`config.mk`:
```
export PLATFORM = asap7
export DESIGN_NAME = seq_right_shifter
export DESIGN_NICKNAME = d
export VERILOG_FILES = /design/src/rtl/seq_right_shifter.sv
export SDC_FILE = /design/constraint.sdc
export NUM_CORES = 1
export LEC_CHECK = 0
export BUFFER_PORTS_ARGS = -buffer_cell BUFx2_ASAP7_75t_R
export CORE_MARGIN = 1.5
export CORE_UTILIZATION = 50
export CORNER = WC
export DETAILED_ROUTE_END_ITERATION = 6
export GPL_TIMING_DRIVEN = 0
export PLACE_DENSITY = 0.74
export RECOVER_POWER = 50
export SLEW_MARGIN = 10
export SYNTH_ARGS = -nofsm -noshare
export SYNTH_HDL_FRONTEND = slang
export SYNTH_SLANG_ARGS = --single-unit
export TNS_END_PERCENT = 50
```
`constraint.sdc`:
```
# times in ps, capacitances in fF
create_clock -name CLK -period 630 [get_ports CLK]
set_clock_uncertainty 10 [all_clocks]
set_input_delay 0 -clock CLK [delete_from_list [all_inputs] [get_ports CLK]]
set_output_delay 0 -clock CLK [all_outputs]
set_load 0.5 [all_outputs]
```
`src/rtl/seq_right_shifter.sv`:
```
// Iterative right shifter: logical, arithmetic or rotate right, one bit per clock,
// with a START/BUSY/DONE handshake. OUTPUT is a register loaded only on entry to FIN.
module seq_right_shifter #(
  parameter int WIDTH = 8,
  parameter int CNT_W = 4
) (
  input  logic             CLK,
  input  logic             RESET,
  input  logic             START,
  input  logic [WIDTH-1:0] DATA1,
  input  logic [WIDTH-1:0] DATA2,
  input  logic [1:0]       MODE,
  output logic [WIDTH-1:0] OUTPUT,
  output logic             BUSY,
  output logic             DONE
);

  // state | meaning
  // IDLE  | waiting for START; OUTPUT holds the previous result
  // SHIFT | one right shift per clock until the counter reaches zero
  // FIN   | DONE pulse, OUTPUT valid; always returns to IDLE

  localparam int AMT_W = $clog2(WIDTH);

  typedef enum logic [1:0] {IDLE, SHIFT, FIN} state_t;

  state_t             state;
  logic [WIDTH-1:0]   work;
  logic [1:0]         mode_q;
  logic [CNT_W-1:0]   cnt;

  logic               ovf;
  logic [CNT_W-1:0]   amt_eff;
  logic               fill;
  logic [WIDTH-1:0]   work_nxt;
  logic               unused_dir;

  // Top bit of DATA2 carries the already-decoded direction and is not needed here.
  assign unused_dir = DATA2[WIDTH-1];

  // Rotation wraps, so only the low amount bits matter; other modes saturate.
  always_comb begin
    ovf     = |DATA2[WIDTH-2:AMT_W];
    amt_eff = CNT_W'(DATA2[AMT_W-1:0]);
    if ((MODE != 2'b10) && ovf)
      amt_eff = CNT_W'(WIDTH);
  end

  always_comb begin
    fill = 1'b0;
    case (mode_q)
      2'b01:   fill = work[WIDTH-1];
      2'b10:   fill = work[0];
      default: fill = 1'b0;
    endcase
    work_nxt = {fill, work[WIDTH-1:1]};
  end

  always_ff @(posedge CLK or negedge RESET) begin
    if (!RESET) begin
      state  <= IDLE;
      work   <= '0;
      mode_q <= 2'b00;
      cnt    <= '0;
      OUTPUT <= '0;
      BUSY   <= 1'b0;
      DONE   <= 1'b0;
    end else begin
      case (state)
        IDLE: begin
          DONE <= 1'b0;
          if (START) begin
            work   <= DATA1;
            mode_q <= MODE;
            cnt    <= amt_eff;
            BUSY   <= 1'b1;
            if (amt_eff == '0) begin
              OUTPUT <= DATA1;
              DONE   <= 1'b1;
              state  <= FIN;
            end else begin
              state <= SHIFT;
            end
          end
        end
        SHIFT: begin
          work <= work_nxt;
          cnt  <= cnt - 1'b1;
          if (cnt == CNT_W'(1)) begin
            OUTPUT <= work_nxt;
            DONE   <= 1'b1;
            state  <= FIN;
          end
        end
        FIN: begin
          DONE  <= 1'b0;
          BUSY  <= 1'b0;
          state <= IDLE;
        end
        default: begin
          DONE  <= 1'b0;
          BUSY  <= 1'b0;
          state <= IDLE;
        end
      endcase
    end
  end

endmodule

```
==> results of run 1 <==
## what timing repair did
item	4_1_cts	5_1_grt
endpoints found under the hold margin	49	1
hold buffers	30	1
setup buffers	0	0
gates resized for setup	0	0
## layout make-up
class                   instances  area [µm²]
flip-flops and latches         26        9.86
fillers                       246        13.4
repair buffers                 60        4.37
tie cells                      26        1.14
well taps                      48        1.40
clock buffers                   4       0.394
multi-input cells              90        10.3
inverters                      27        1.24
plain buffers                   7       0.583
## cell usage after synthesis
cell type,count,area [µm²]
AND5x2,1,0.292
INVx2,1,0.0583
AND4x1,1,0.102
INVx1,25,1.09
AND2x2,3,0.262
AO21x2,1,0.102
INVx4,1,0.0875
BUFx2,6,0.437
AND3x2,1,0.102
OA31x2,1,0.219
OAI21x1,3,0.350
AO32x1,3,0.350
AND3x4,1,0.204
NAND3x1,1,0.160
OA21x2,18,1.84
NOR2x1,3,0.262
AO21x1,16,1.40
AOI211x1,1,0.175
TIEHIx1,1,0.0437
NOR3x1,1,0.160
NAND2x1,10,0.875
AO211x2,7,1.63
AOI22x1,1,0.146
OR4x1,2,0.204
OR2x6,1,0.175
DFFASRHQNx1,26,9.86
BUFx6f,1,0.146
AND3x1,10,0.875
OR3x1,1,0.0875
AOI21x1,2,0.233
OR4x2,1,0.117
## critical path, stage by stage, from the launching register on
cell	delay, ps
DFFASRHQNx1	141
INVx2	50
AND5x2	93
AOI21x1	59
INVx4	25
OR2x6	33
## state kept, by name, summed over array words and instances (netlist names)
register,count
OUTPUT,8
cnt,4
BUSY,1
work,8
state,2
mode_q,2
DONE,1
## power by group
group	switching (mW)	leakage, nW	total, mW	internal, mW
Combinational	0.0532	196	0.122	0.0682
Clock	0.0111	6.13	0.0192	0.00804
Sequential	0.0137	64.0	0.0816	0.0679
## layer usage
layer / global-route usage [%] / wire (µm)
M2: 13.3 / 159
M3: 14.0 / 240
M4: 1.67 / 37
M5: 2.24 / 23
M6: 0 / 0
M7: 0 / 0
## stage by stage
stage / setup WS [ps] / total power [mW] / hold WS, ps / cells / util, %
after CTS: 200 / 0.222 / 3.56 / 287 / 68.5
after detailed placement: 206 / 0.200 / 29.6 / 253 / 62.4
after global placement: 211 / 0.197 / 29.5 / 253 / 62.4
after global routing: 186 / 0.231 / 7.66 / 288 / 68.6
after floorplan: 241 / 0.177 / -38.2 / 176 / -
final: 199 / 0.222 / 0.505 / 288 / 68.6
## final timing paths
check | startpoint | endpoint | slack, ps | depth (start not counted)
min reg2reg | cnt[3] | cnt[3] | 81 | 1
min in group CLK | START | cnt[3] | 9 | 5
max in group asynchronous | RESET | work[7] | 561 | 4
max | state[0] | DONE | 199 | 5
min | RESET | mode_q[1] | 0.5 | 4
max reg2reg | state[0] | DONE | 199 | 5
## cell families (layout without fill, tap and decap cells)
logic type / Yosys count / count (layout) / synth area share, %
other cells: 1 / 26 / 0.198
compound gates: 53 / 53 / 29.2
buf+inv: 34 / 98 / 8.27
flops: 26 / 26 / 44.7
simple gates: 37 / 37 / 17.6
## cell usage in the layout (no fill, tap or decap), drive strengths merged, types with 2 or more instances in the layout
cell / netlist / layout
OR4: 3 / 3
NOR2: 3 / 3
AND3: 12 / 12
INV: 27 / 27
OAI21: 3 / 3
TIEHI: 1 / 26
DFFASRHQN: 26 / 26
OA21: 18 / 18
AO32: 3 / 3
BUF: 7 / 71
AND2: 3 / 3
AO21: 17 / 17
AOI21: 2 / 2
AO211: 7 / 7
NAND2: 10 / 10
==> impl_metrics.json, run 1 <==
{
  "drive_above_1_share_pct": 45.0,
  "crit_type": "register to register",
  "cts_tree": "done",
  "drc": 0,
  "drtIter0Drc": 48,
  "period_needed_ps": 431,
  "ctsLongestPathBuffers": 2,
  "ys.warnings.count": 1,
  "place_congestion": 0.517,
  "power_density_mw_per_mm2": 7590,
  "overflow": 0,
  "slew_violations": 0,
  "netlist_area_um2": 22.0,
  "fmax_ghz": 2.32,
  "port_buffers": 29,
  "cp-start-kind": "register",
  "worst_pin_slew_ps": 180,
  "htree_num_levels": 1,
  "fp-row-count": 24,
  "clk_pin_slew_ps": 64,
  "relSlewSlack_pct": 43.9,
  "hold_viol": 0,
  "hp-class": "input pin to async pin",
  "path_max_fanout": 9,
  "grt_pass1_wl_um": 764,
  "wl_per_cell_um": 1.60,
  "fin_nets": 262,
  "ant_nets": 0,
  "cts_root_buffer": "BUFx2",
  "dpl.hpwl_um": 351,
  "area_growth_pct": 32.9,
  "die_h_um": 9.64,
  "p_leak_nw": 266,
  "tns_ps": 0,
  "vias_per_cell": 6.00,
  "drv_cap": 0,
  "fp.dieW_um": 9.64,
  "rsz0062_at_grt": "false",
  "final_area_um2": 29.3,
  "end_kind": "register",
  "clock_sinks": 26,
  "cts_buffers": 3,
  "place_area_um2": 26.7,
  "status": "finished, final reports clean",
  "synth.ff_latch_count": 26,
  "io-pin-count": 31,
  "firstDrtPassIters": 2,
  "yosysUniqueCellTypes": 31,
  "insertion_delay_ps": 75,
  "syn_avg_cell_area_um2": 0.146,
  "max-vdd-ir-drop_v": 0.00155,
  "die_area_um2": 92.9,
  "critPathArrivalTime_ps": 477,
  "grt_pass1_vias": 1762,
  "antenna-diode-count": 0,
  "totalWireLength_um": 460,
  "grt_usage_pct": 6.45,
  "vias": 1727,
  "core_um2": 42.7,
  "setup-violations-final": 0,
  "start_util_pct": 51.6,
  "grt_max_degree": 27,
  "required_ps": 676,
  "ys_seq_area_share_pct": 44.7,
  "synth_cells": 151,
  "fin_crit_sh_pct": 68.5
}
(Power assumes the default switching activity.)
==> inputs of run 2 (changes only) <==
Settings changed: PLACE_DENSITY 0.74 to 0.77.
Clock period 630 ps to 370 ps, I/O delays scaled along.
==> run 2 against run 1 <==
The run now ends with setup timing unresolved. Via count rose by 7.4%. Largest power group unchanged. Count of clock-buffer cells in the layout did not move. Sequential power rose by 67%. Highest routed layer unchanged. Non-clock buffer count rose by 13. Power rose by 76%. Setup slack got worse by 200 ps. Die area did not move. Fmax rose by 16%. Hold slack improved by 0.28 ps. Sequential cell count did not move. Combinational power rose by 82%.
==> impl_metrics.json, run 2 (synthesis results as in run 1) <==
{
  "status": "finished with violations",
  "violations": "setup timing",
  "dp_cells": 253,
  "dr_wl_m4_um": 46,
  "seqCellArea_um2": 9.86,
  "fin_crit_sh_pct": 101,
  "drc": 0,
  "grt_pass1_vias": 1812,
  "crit_buf_inv": 2,
  "fp-row-count": 24,
  "tns_ps": -9.33,
  "final_common_cell": "BUFx2",
  "clk_pin_slew_ps": 67,
  "area_growth_pct": 38.9,
  "fp.dieW_um": 9.64,
  "max-vdd-ir-drop_v": 0.00294,
  "grt_max_degree": 27,
  "r2r_start": "state[0]",
  "drive_above_1_share_pct": 48.2,
  "nFillCells": 220,
  "start_util_pct": 51.6,
  "port_buffers": 29,
  "fmax_ghz": 2.69,
  "firstDrtPassIters": 2,
  "cts_buffers": 3,
  "wl_m2_um": 172,
  "ant_nets": 0,
  "top_regs": "OUTPUT (8), work (8), cnt (4)",
  "slowest_stage": "DFFASRHQNx1",
  "grt_usage_pct": 7.03,
  "slew_violations": 0,
  "worst_pin_slew_ps": 177,
  "p_seq_share_pct": 34.7,
  "period_needed_ps": 372,
  "grt_pass1_wl_um": 824,
  "critPathArrivalTime_ps": 414,
  "fin_nets": 275,
  "stdcell_count": 301,
  "crit_family": "flip-flops",
  "clock_sinks": 26,
  "rsz0062_at_grt": "true",
  "required_ps": 412,
  "hold_viol": 0,
  "power_frac_comb_pct": 56.8,
  "clkPwrFrac_pct": 8.5,
  "end_kind": "register",
  "overflow": 0,
  "relSlewSlack_pct": 44.8,
  "switchingPower_mw": 0.137,
  "insertion_delay_ps": 75,
  "vias": 1855,
  "totalWireLength_um": 505,
  "switching_share_pct": 35.0,
  "power_density_mw_per_mm2": 12800,
  "dpl.hpwl_um": 341,
  "p_leak_nw": 305,
  "cts_root_buffer": "BUFx2",
  "hp-class": "input pin to async pin",
  "setup_ws_ps": -1.90,
  "core_um2": 42.7,
  "critPathLaunch": "state[0]",
  "die_area_um2": 92.9,
  "vias_per_cell": 6.16,
  "path_max_fanout": 4,
  "crit_type": "register to register",
  "wl_per_cell_um": 1.68,
  "power.internal_mw": 0.254,
  "crit_path_cell_trace": "AND3x4 > AND3x2 > BUFx6f > BUFx3 > AO211x2 > OA21x2",
  "setup-violations-final": 7,
  "antenna-diode-count": 0,
  "htree_num_levels": 1,
  "place_congestion": 0.508,
  "drtIter0Drc": 26,
  "most-common-layout-cells": "BUFx2, DFFASRHQNx1, TIEHIx1, INVx1, OA21x2",
  "wl_m3_um": 257,
  "die_h_um": 9.64,
  "crit_path_max_incr_delay_ps": 117,
  "cts_tree": "done",
  "io-pin-count": 31,
  "drv_cap": 0,
  "multiInputGateArea_um2": 10.4,
  "cp-start-kind": "register",
  "ctsLongestPathBuffers": 2
}
-- run 2: cell count changes in the layout (fill, tap and decap cells not counted) --
cell and change:
BUFx3 +6, NAND2x2 +1, BUFx6f +3, BUFx2 +4
NAND2x1 -1
-- run 2: power groups by stage --
| stage | clock, mW | combinational [mW] | sequential (mW) |
|---|---|---|---|
| floorplan | 0 | 0.164 | 0.138 |
| global placement | 0 | 0.195 | 0.140 |
| detailed placement | 0 | 0.198 | 0.141 |
| CTS | 0.0332 | 0.220 | 0.136 |
| global route | 0.0350 | 0.233 | 0.138 |
| finish | 0.0331 | 0.222 | 0.136 |
-- run 2: worst reg2reg max path, stage delays in order, from the launching register on --
cell and delay, ps:
DFFASRHQNx1 117, AND3x4 49, AND3x2 44, BUFx6f 30, BUFx3 29, AO211x2 38, OA21x2 31
-- run 2: metrics by stage --
| stage | util, % | setup slack [ps] | total power, mW | cell area, µm² | hold WS (ps) |
|---|---|---|---|---|---|
| 2_1_floorplan | - | -16.6 | 0.302 | 23.1 | -38.2 |
| 3_3_place_gp | 62.4 | -45.8 | 0.335 | 26.7 | 28.3 |
| 3_5_place_dp | 62.4 | -53.6 | 0.340 | 26.7 | 30.2 |
| 4_1_cts | 71.2 | -3.50 | 0.389 | 30.4 | 4.54 |
| 5_1_grt | 71.7 | -7.04 | 0.406 | 30.6 | 6.34 |
| 6_report | 71.7 | -1.90 | 0.391 | 30.6 | 0.788 |
-- run 2: layout make-up --
class | instances | share of cell area [%]
plain buffers | 7 | 2.00
clock buffers | 4 | 1.29
inverters | 27 | 4.05
multi-input cells | 90 | 33.9
flip-flops and latches | 26 | 32.2
well taps | 48 | 4.57
tie cells | 26 | 3.71
repair buffers | 73 | 18.3
-- run 2: what timing repair did --
action / in CTS / in global routing
hold buffers: 31 / 0
endpoints found under the hold margin: 49 / 0
resized for setup: 3 / 0
setup buffers: 11 / 2
endpoints found under the setup margin: 20 / 9
cloned: 0 / 0
pin swaps: 8 / 3
-- run 2: worst paths after layout --
check,to,slack (ps),depth (start not counted)
setup / recovery,OUTPUT[5],-2,6
hold / removal,OUTPUT[7],0.8,4
setup reg to reg,OUTPUT[5],-2,6
hold reg to reg,cnt[3],83,1
max in group asynchronous,work[1],303,4
min in group CLK,cnt[3],6,5
-- run 2: layer usage --
layer  share of wire [%]  GRT usage, %  vias up
M2                    34          14.9     1003
M5                   5.7          2.57        0
M1                     -             -      690
M3                    51          15.0      132
M4                   9.1          1.49       30
M6                     0             0        0
M7                     0             0        -
==> inputs of run 3 (changes only) <==
Settings changed: CELL_PAD_IN_SITES_DETAIL_PLACEMENT set to 1, CELL_PAD_IN_SITES_GLOBAL_PLACEMENT set to 1, CORE_UTILIZATION 50 to 40, PLACE_DENSITY 0.77 to not set, PLACE_DENSITY_LB_ADDON set to 0.1.
==> run 3 against run 2 <==
The run now ends clean. Hold slack improved by 1.2 ps. Sequential cell count unchanged. Non-clock buffer count unchanged. Setup slack improved by 10 ps. Via count decreased by 5.2%. Clock power increased by 6.9%. Routed wire length increased by 11%. Count of clock-buffer cells in the layout unchanged. First-iteration DRC count increased by 65%. Largest power group unchanged. Highest routed layer unchanged.
==> impl_metrics.json, run 3 (synthesis results as in run 1) <==
{
  "status": "finished, final reports clean",
  "power_density_mw_per_mm2": 12800,
  "final_area_um2": 30.7,
  "ctsLongestPathBuffers": 2,
  "max-vdd-ir-drop_v": 0.00293,
  "slowest_stage": "DFFASRHQNx1",
  "required_ps": 418,
  "firstDrtPassIters": 3,
  "crit_family": "flip-flops",
  "grt_pass1_vias": 1838,
  "end_kind": "register",
  "overflow": 0,
  "period_needed_ps": 362,
  "switchingPower_mw": 0.140,
  "fp.dieW_um": 10.4,
  "grt_max_degree": 27,
  "wl_m3_um": 298,
  "cts_buffers": 3,
  "cp-start-kind": "register",
  "grt_usage_pct": 6.47,
  "switching_share_pct": 35.5,
  "p_leak_nw": 299,
  "fmax_ghz": 2.76,
  "cts_tree": "done",
  "clock_sinks": 26,
  "clkPwrFrac_pct": 9.0,
  "crit_path_cell_trace": "AND3x4 > AND3x2 > BUFx4f > AO211x2 > OA21x2",
  "hp-class": "input pin to register",
  "port_buffers": 29,
  "place_congestion": 0.498,
  "io-pin-count": 31,
  "core_um2": 53.9,
  "fin_crit_sh_pct": 97.8,
  "dp_cells": 259,
  "htree_num_levels": 1,
  "ant_nets": 0,
  "path_max_fanout": 4,
  "start_util_pct": 40.9,
  "grt_pass1_wl_um": 910,
  "die_h_um": 10.4,
  "wl_m2_um": 209,
  "setup-violations-final": 0,
  "antenna-diode-count": 0,
  "hold_viol": 0,
  "die_area_um2": 109,
  "crit_buf_inv": 1,
  "slew_violations": 0,
  "cts_root_buffer": "BUFx2",
  "crit_type": "register to register",
  "insertion_delay_ps": 79,
  "stdcell_count": 307,
  "relSlewSlack_pct": 43.0,
  "fin_nets": 275,
  "totalWireLength_um": 562,
  "fp-row-count": 27,
  "final_common_cell": "BUFx2",
  "dpl.hpwl_um": 377,
  "place_area_um2": 26.8,
  "top_regs": "OUTPUT (8), work (8), cnt (4)",
  "drv_cap": 0,
  "power_frac_comb_pct": 56.5,
  "vias": 1758,
  "dr_wl_m4_um": 30,
  "rsz0062_at_grt": "false",
  "worst_pin_slew_ps": 183,
  "drive_above_1_share_pct": 48.2,
  "area_growth_pct": 39.5,
  "wl_per_cell_um": 1.83,
  "vias_per_cell": 5.73,
  "crit_path_max_incr_delay_ps": 118,
  "most-common-layout-cells": "BUFx2, DFFASRHQNx1, TIEHIx1, INVx1, OA21x2",
  "drc": 0,
  "postLayoutCoreUtil_pct": 57.0,
  "power.internal_mw": 0.254,
  "clk_pin_slew_ps": 78,
  "drtIter0Drc": 43,
  "p_seq_share_pct": 34.5,
  "critPathArrivalTime_ps": 410
}
run 3: changes by cell type in the layout (fill, tap and decap cells not counted):
| cell | delta |
|---|---|
| BUFx4f | +2 |
| BUFx6f | -1 |
| BUFx2 | +3 |
| BUFx3 | -4 |
run 3: cell type report:
class,count,area (µm²)
plain buffers,6,0.496
clock buffers,4,0.394
fillers,413,23.2
inverters,27,1.24
multi-input cells,90,10.4
flip-flops and latches,26,9.86
well taps,54,1.57
tie cells,26,1.14
repair buffers,74,5.67
run 3: what timing repair did:
item                                    4_1_cts  5_1_grt
setup buffers                                13        0
endpoints found under the setup margin       20       10
pin swaps                                     6        1
hold buffers                                 32        0
hold endpoints to repair                     50        0
resized for setup                             5        1
run 3: final timing paths:
path / to / slack (ps) / startpoint / cells after the start
hold / removal: state[1] / 2 / DATA2[3] / 6
min in group asynchronous: DONE / 15 / RESET / 5
setup / recovery: OUTPUT[1] / 8 / state[0] / 5
setup reg to reg: OUTPUT[1] / 8 / state[0] / 5
hold reg to reg: cnt[3] / 85 / cnt[3] / 1
max in group asynchronous: OUTPUT[2] / 280 / RESET / 5
run 3: metrics by stage:
stage / total power, mW / setup TNS [ps] / setup WS (ps) / hold slack [ps]
global route: 0.410 / 0 / 0.434 / 2.87
global placement: 0.338 / -748 / -47.7 / 28.3
detailed placement: 0.341 / -777 / -49.5 / 30.3
floorplan: 0.302 / -138 / -16.6 / -38.2
finish: 0.395 / 0 / 8.14 / 2.00
CTS: 0.394 / 0 / 2.39 / 0.979
run 3: worst reg2reg max path, stage delays in order, from the launching register on:
cell and delay, ps:
DFFASRHQNx1 118, AND3x4 50, AND3x2 55, BUFx4f 38, AO211x2 40, OA21x2 32
run 3: power by group through the flow:
stage	clock network, mW	registers, mW	logic [mW]
after floorplan	0	0.138	0.164
after global placement	0	0.141	0.197
after detailed placement	0	0.142	0.200
after CTS	0.0347	0.136	0.223
after global routing	0.0366	0.138	0.235
final	0.0354	0.136	0.223
run 3: metal layers:
| metal | track usage [%] | part of all wire (%) | up-vias |
|---|---|---|---|
| M1 | - | - | 690 |
| M2 | 12.8 | 37 | 979 |
| M3 | 14.5 | 53 | 70 |
| M4 | 1.58 | 5.3 | 19 |
| M5 | 2.20 | 4.3 | 0 |
| M6 | 0 | 0 | 0 |
| M7 | 0 | 0 | - |
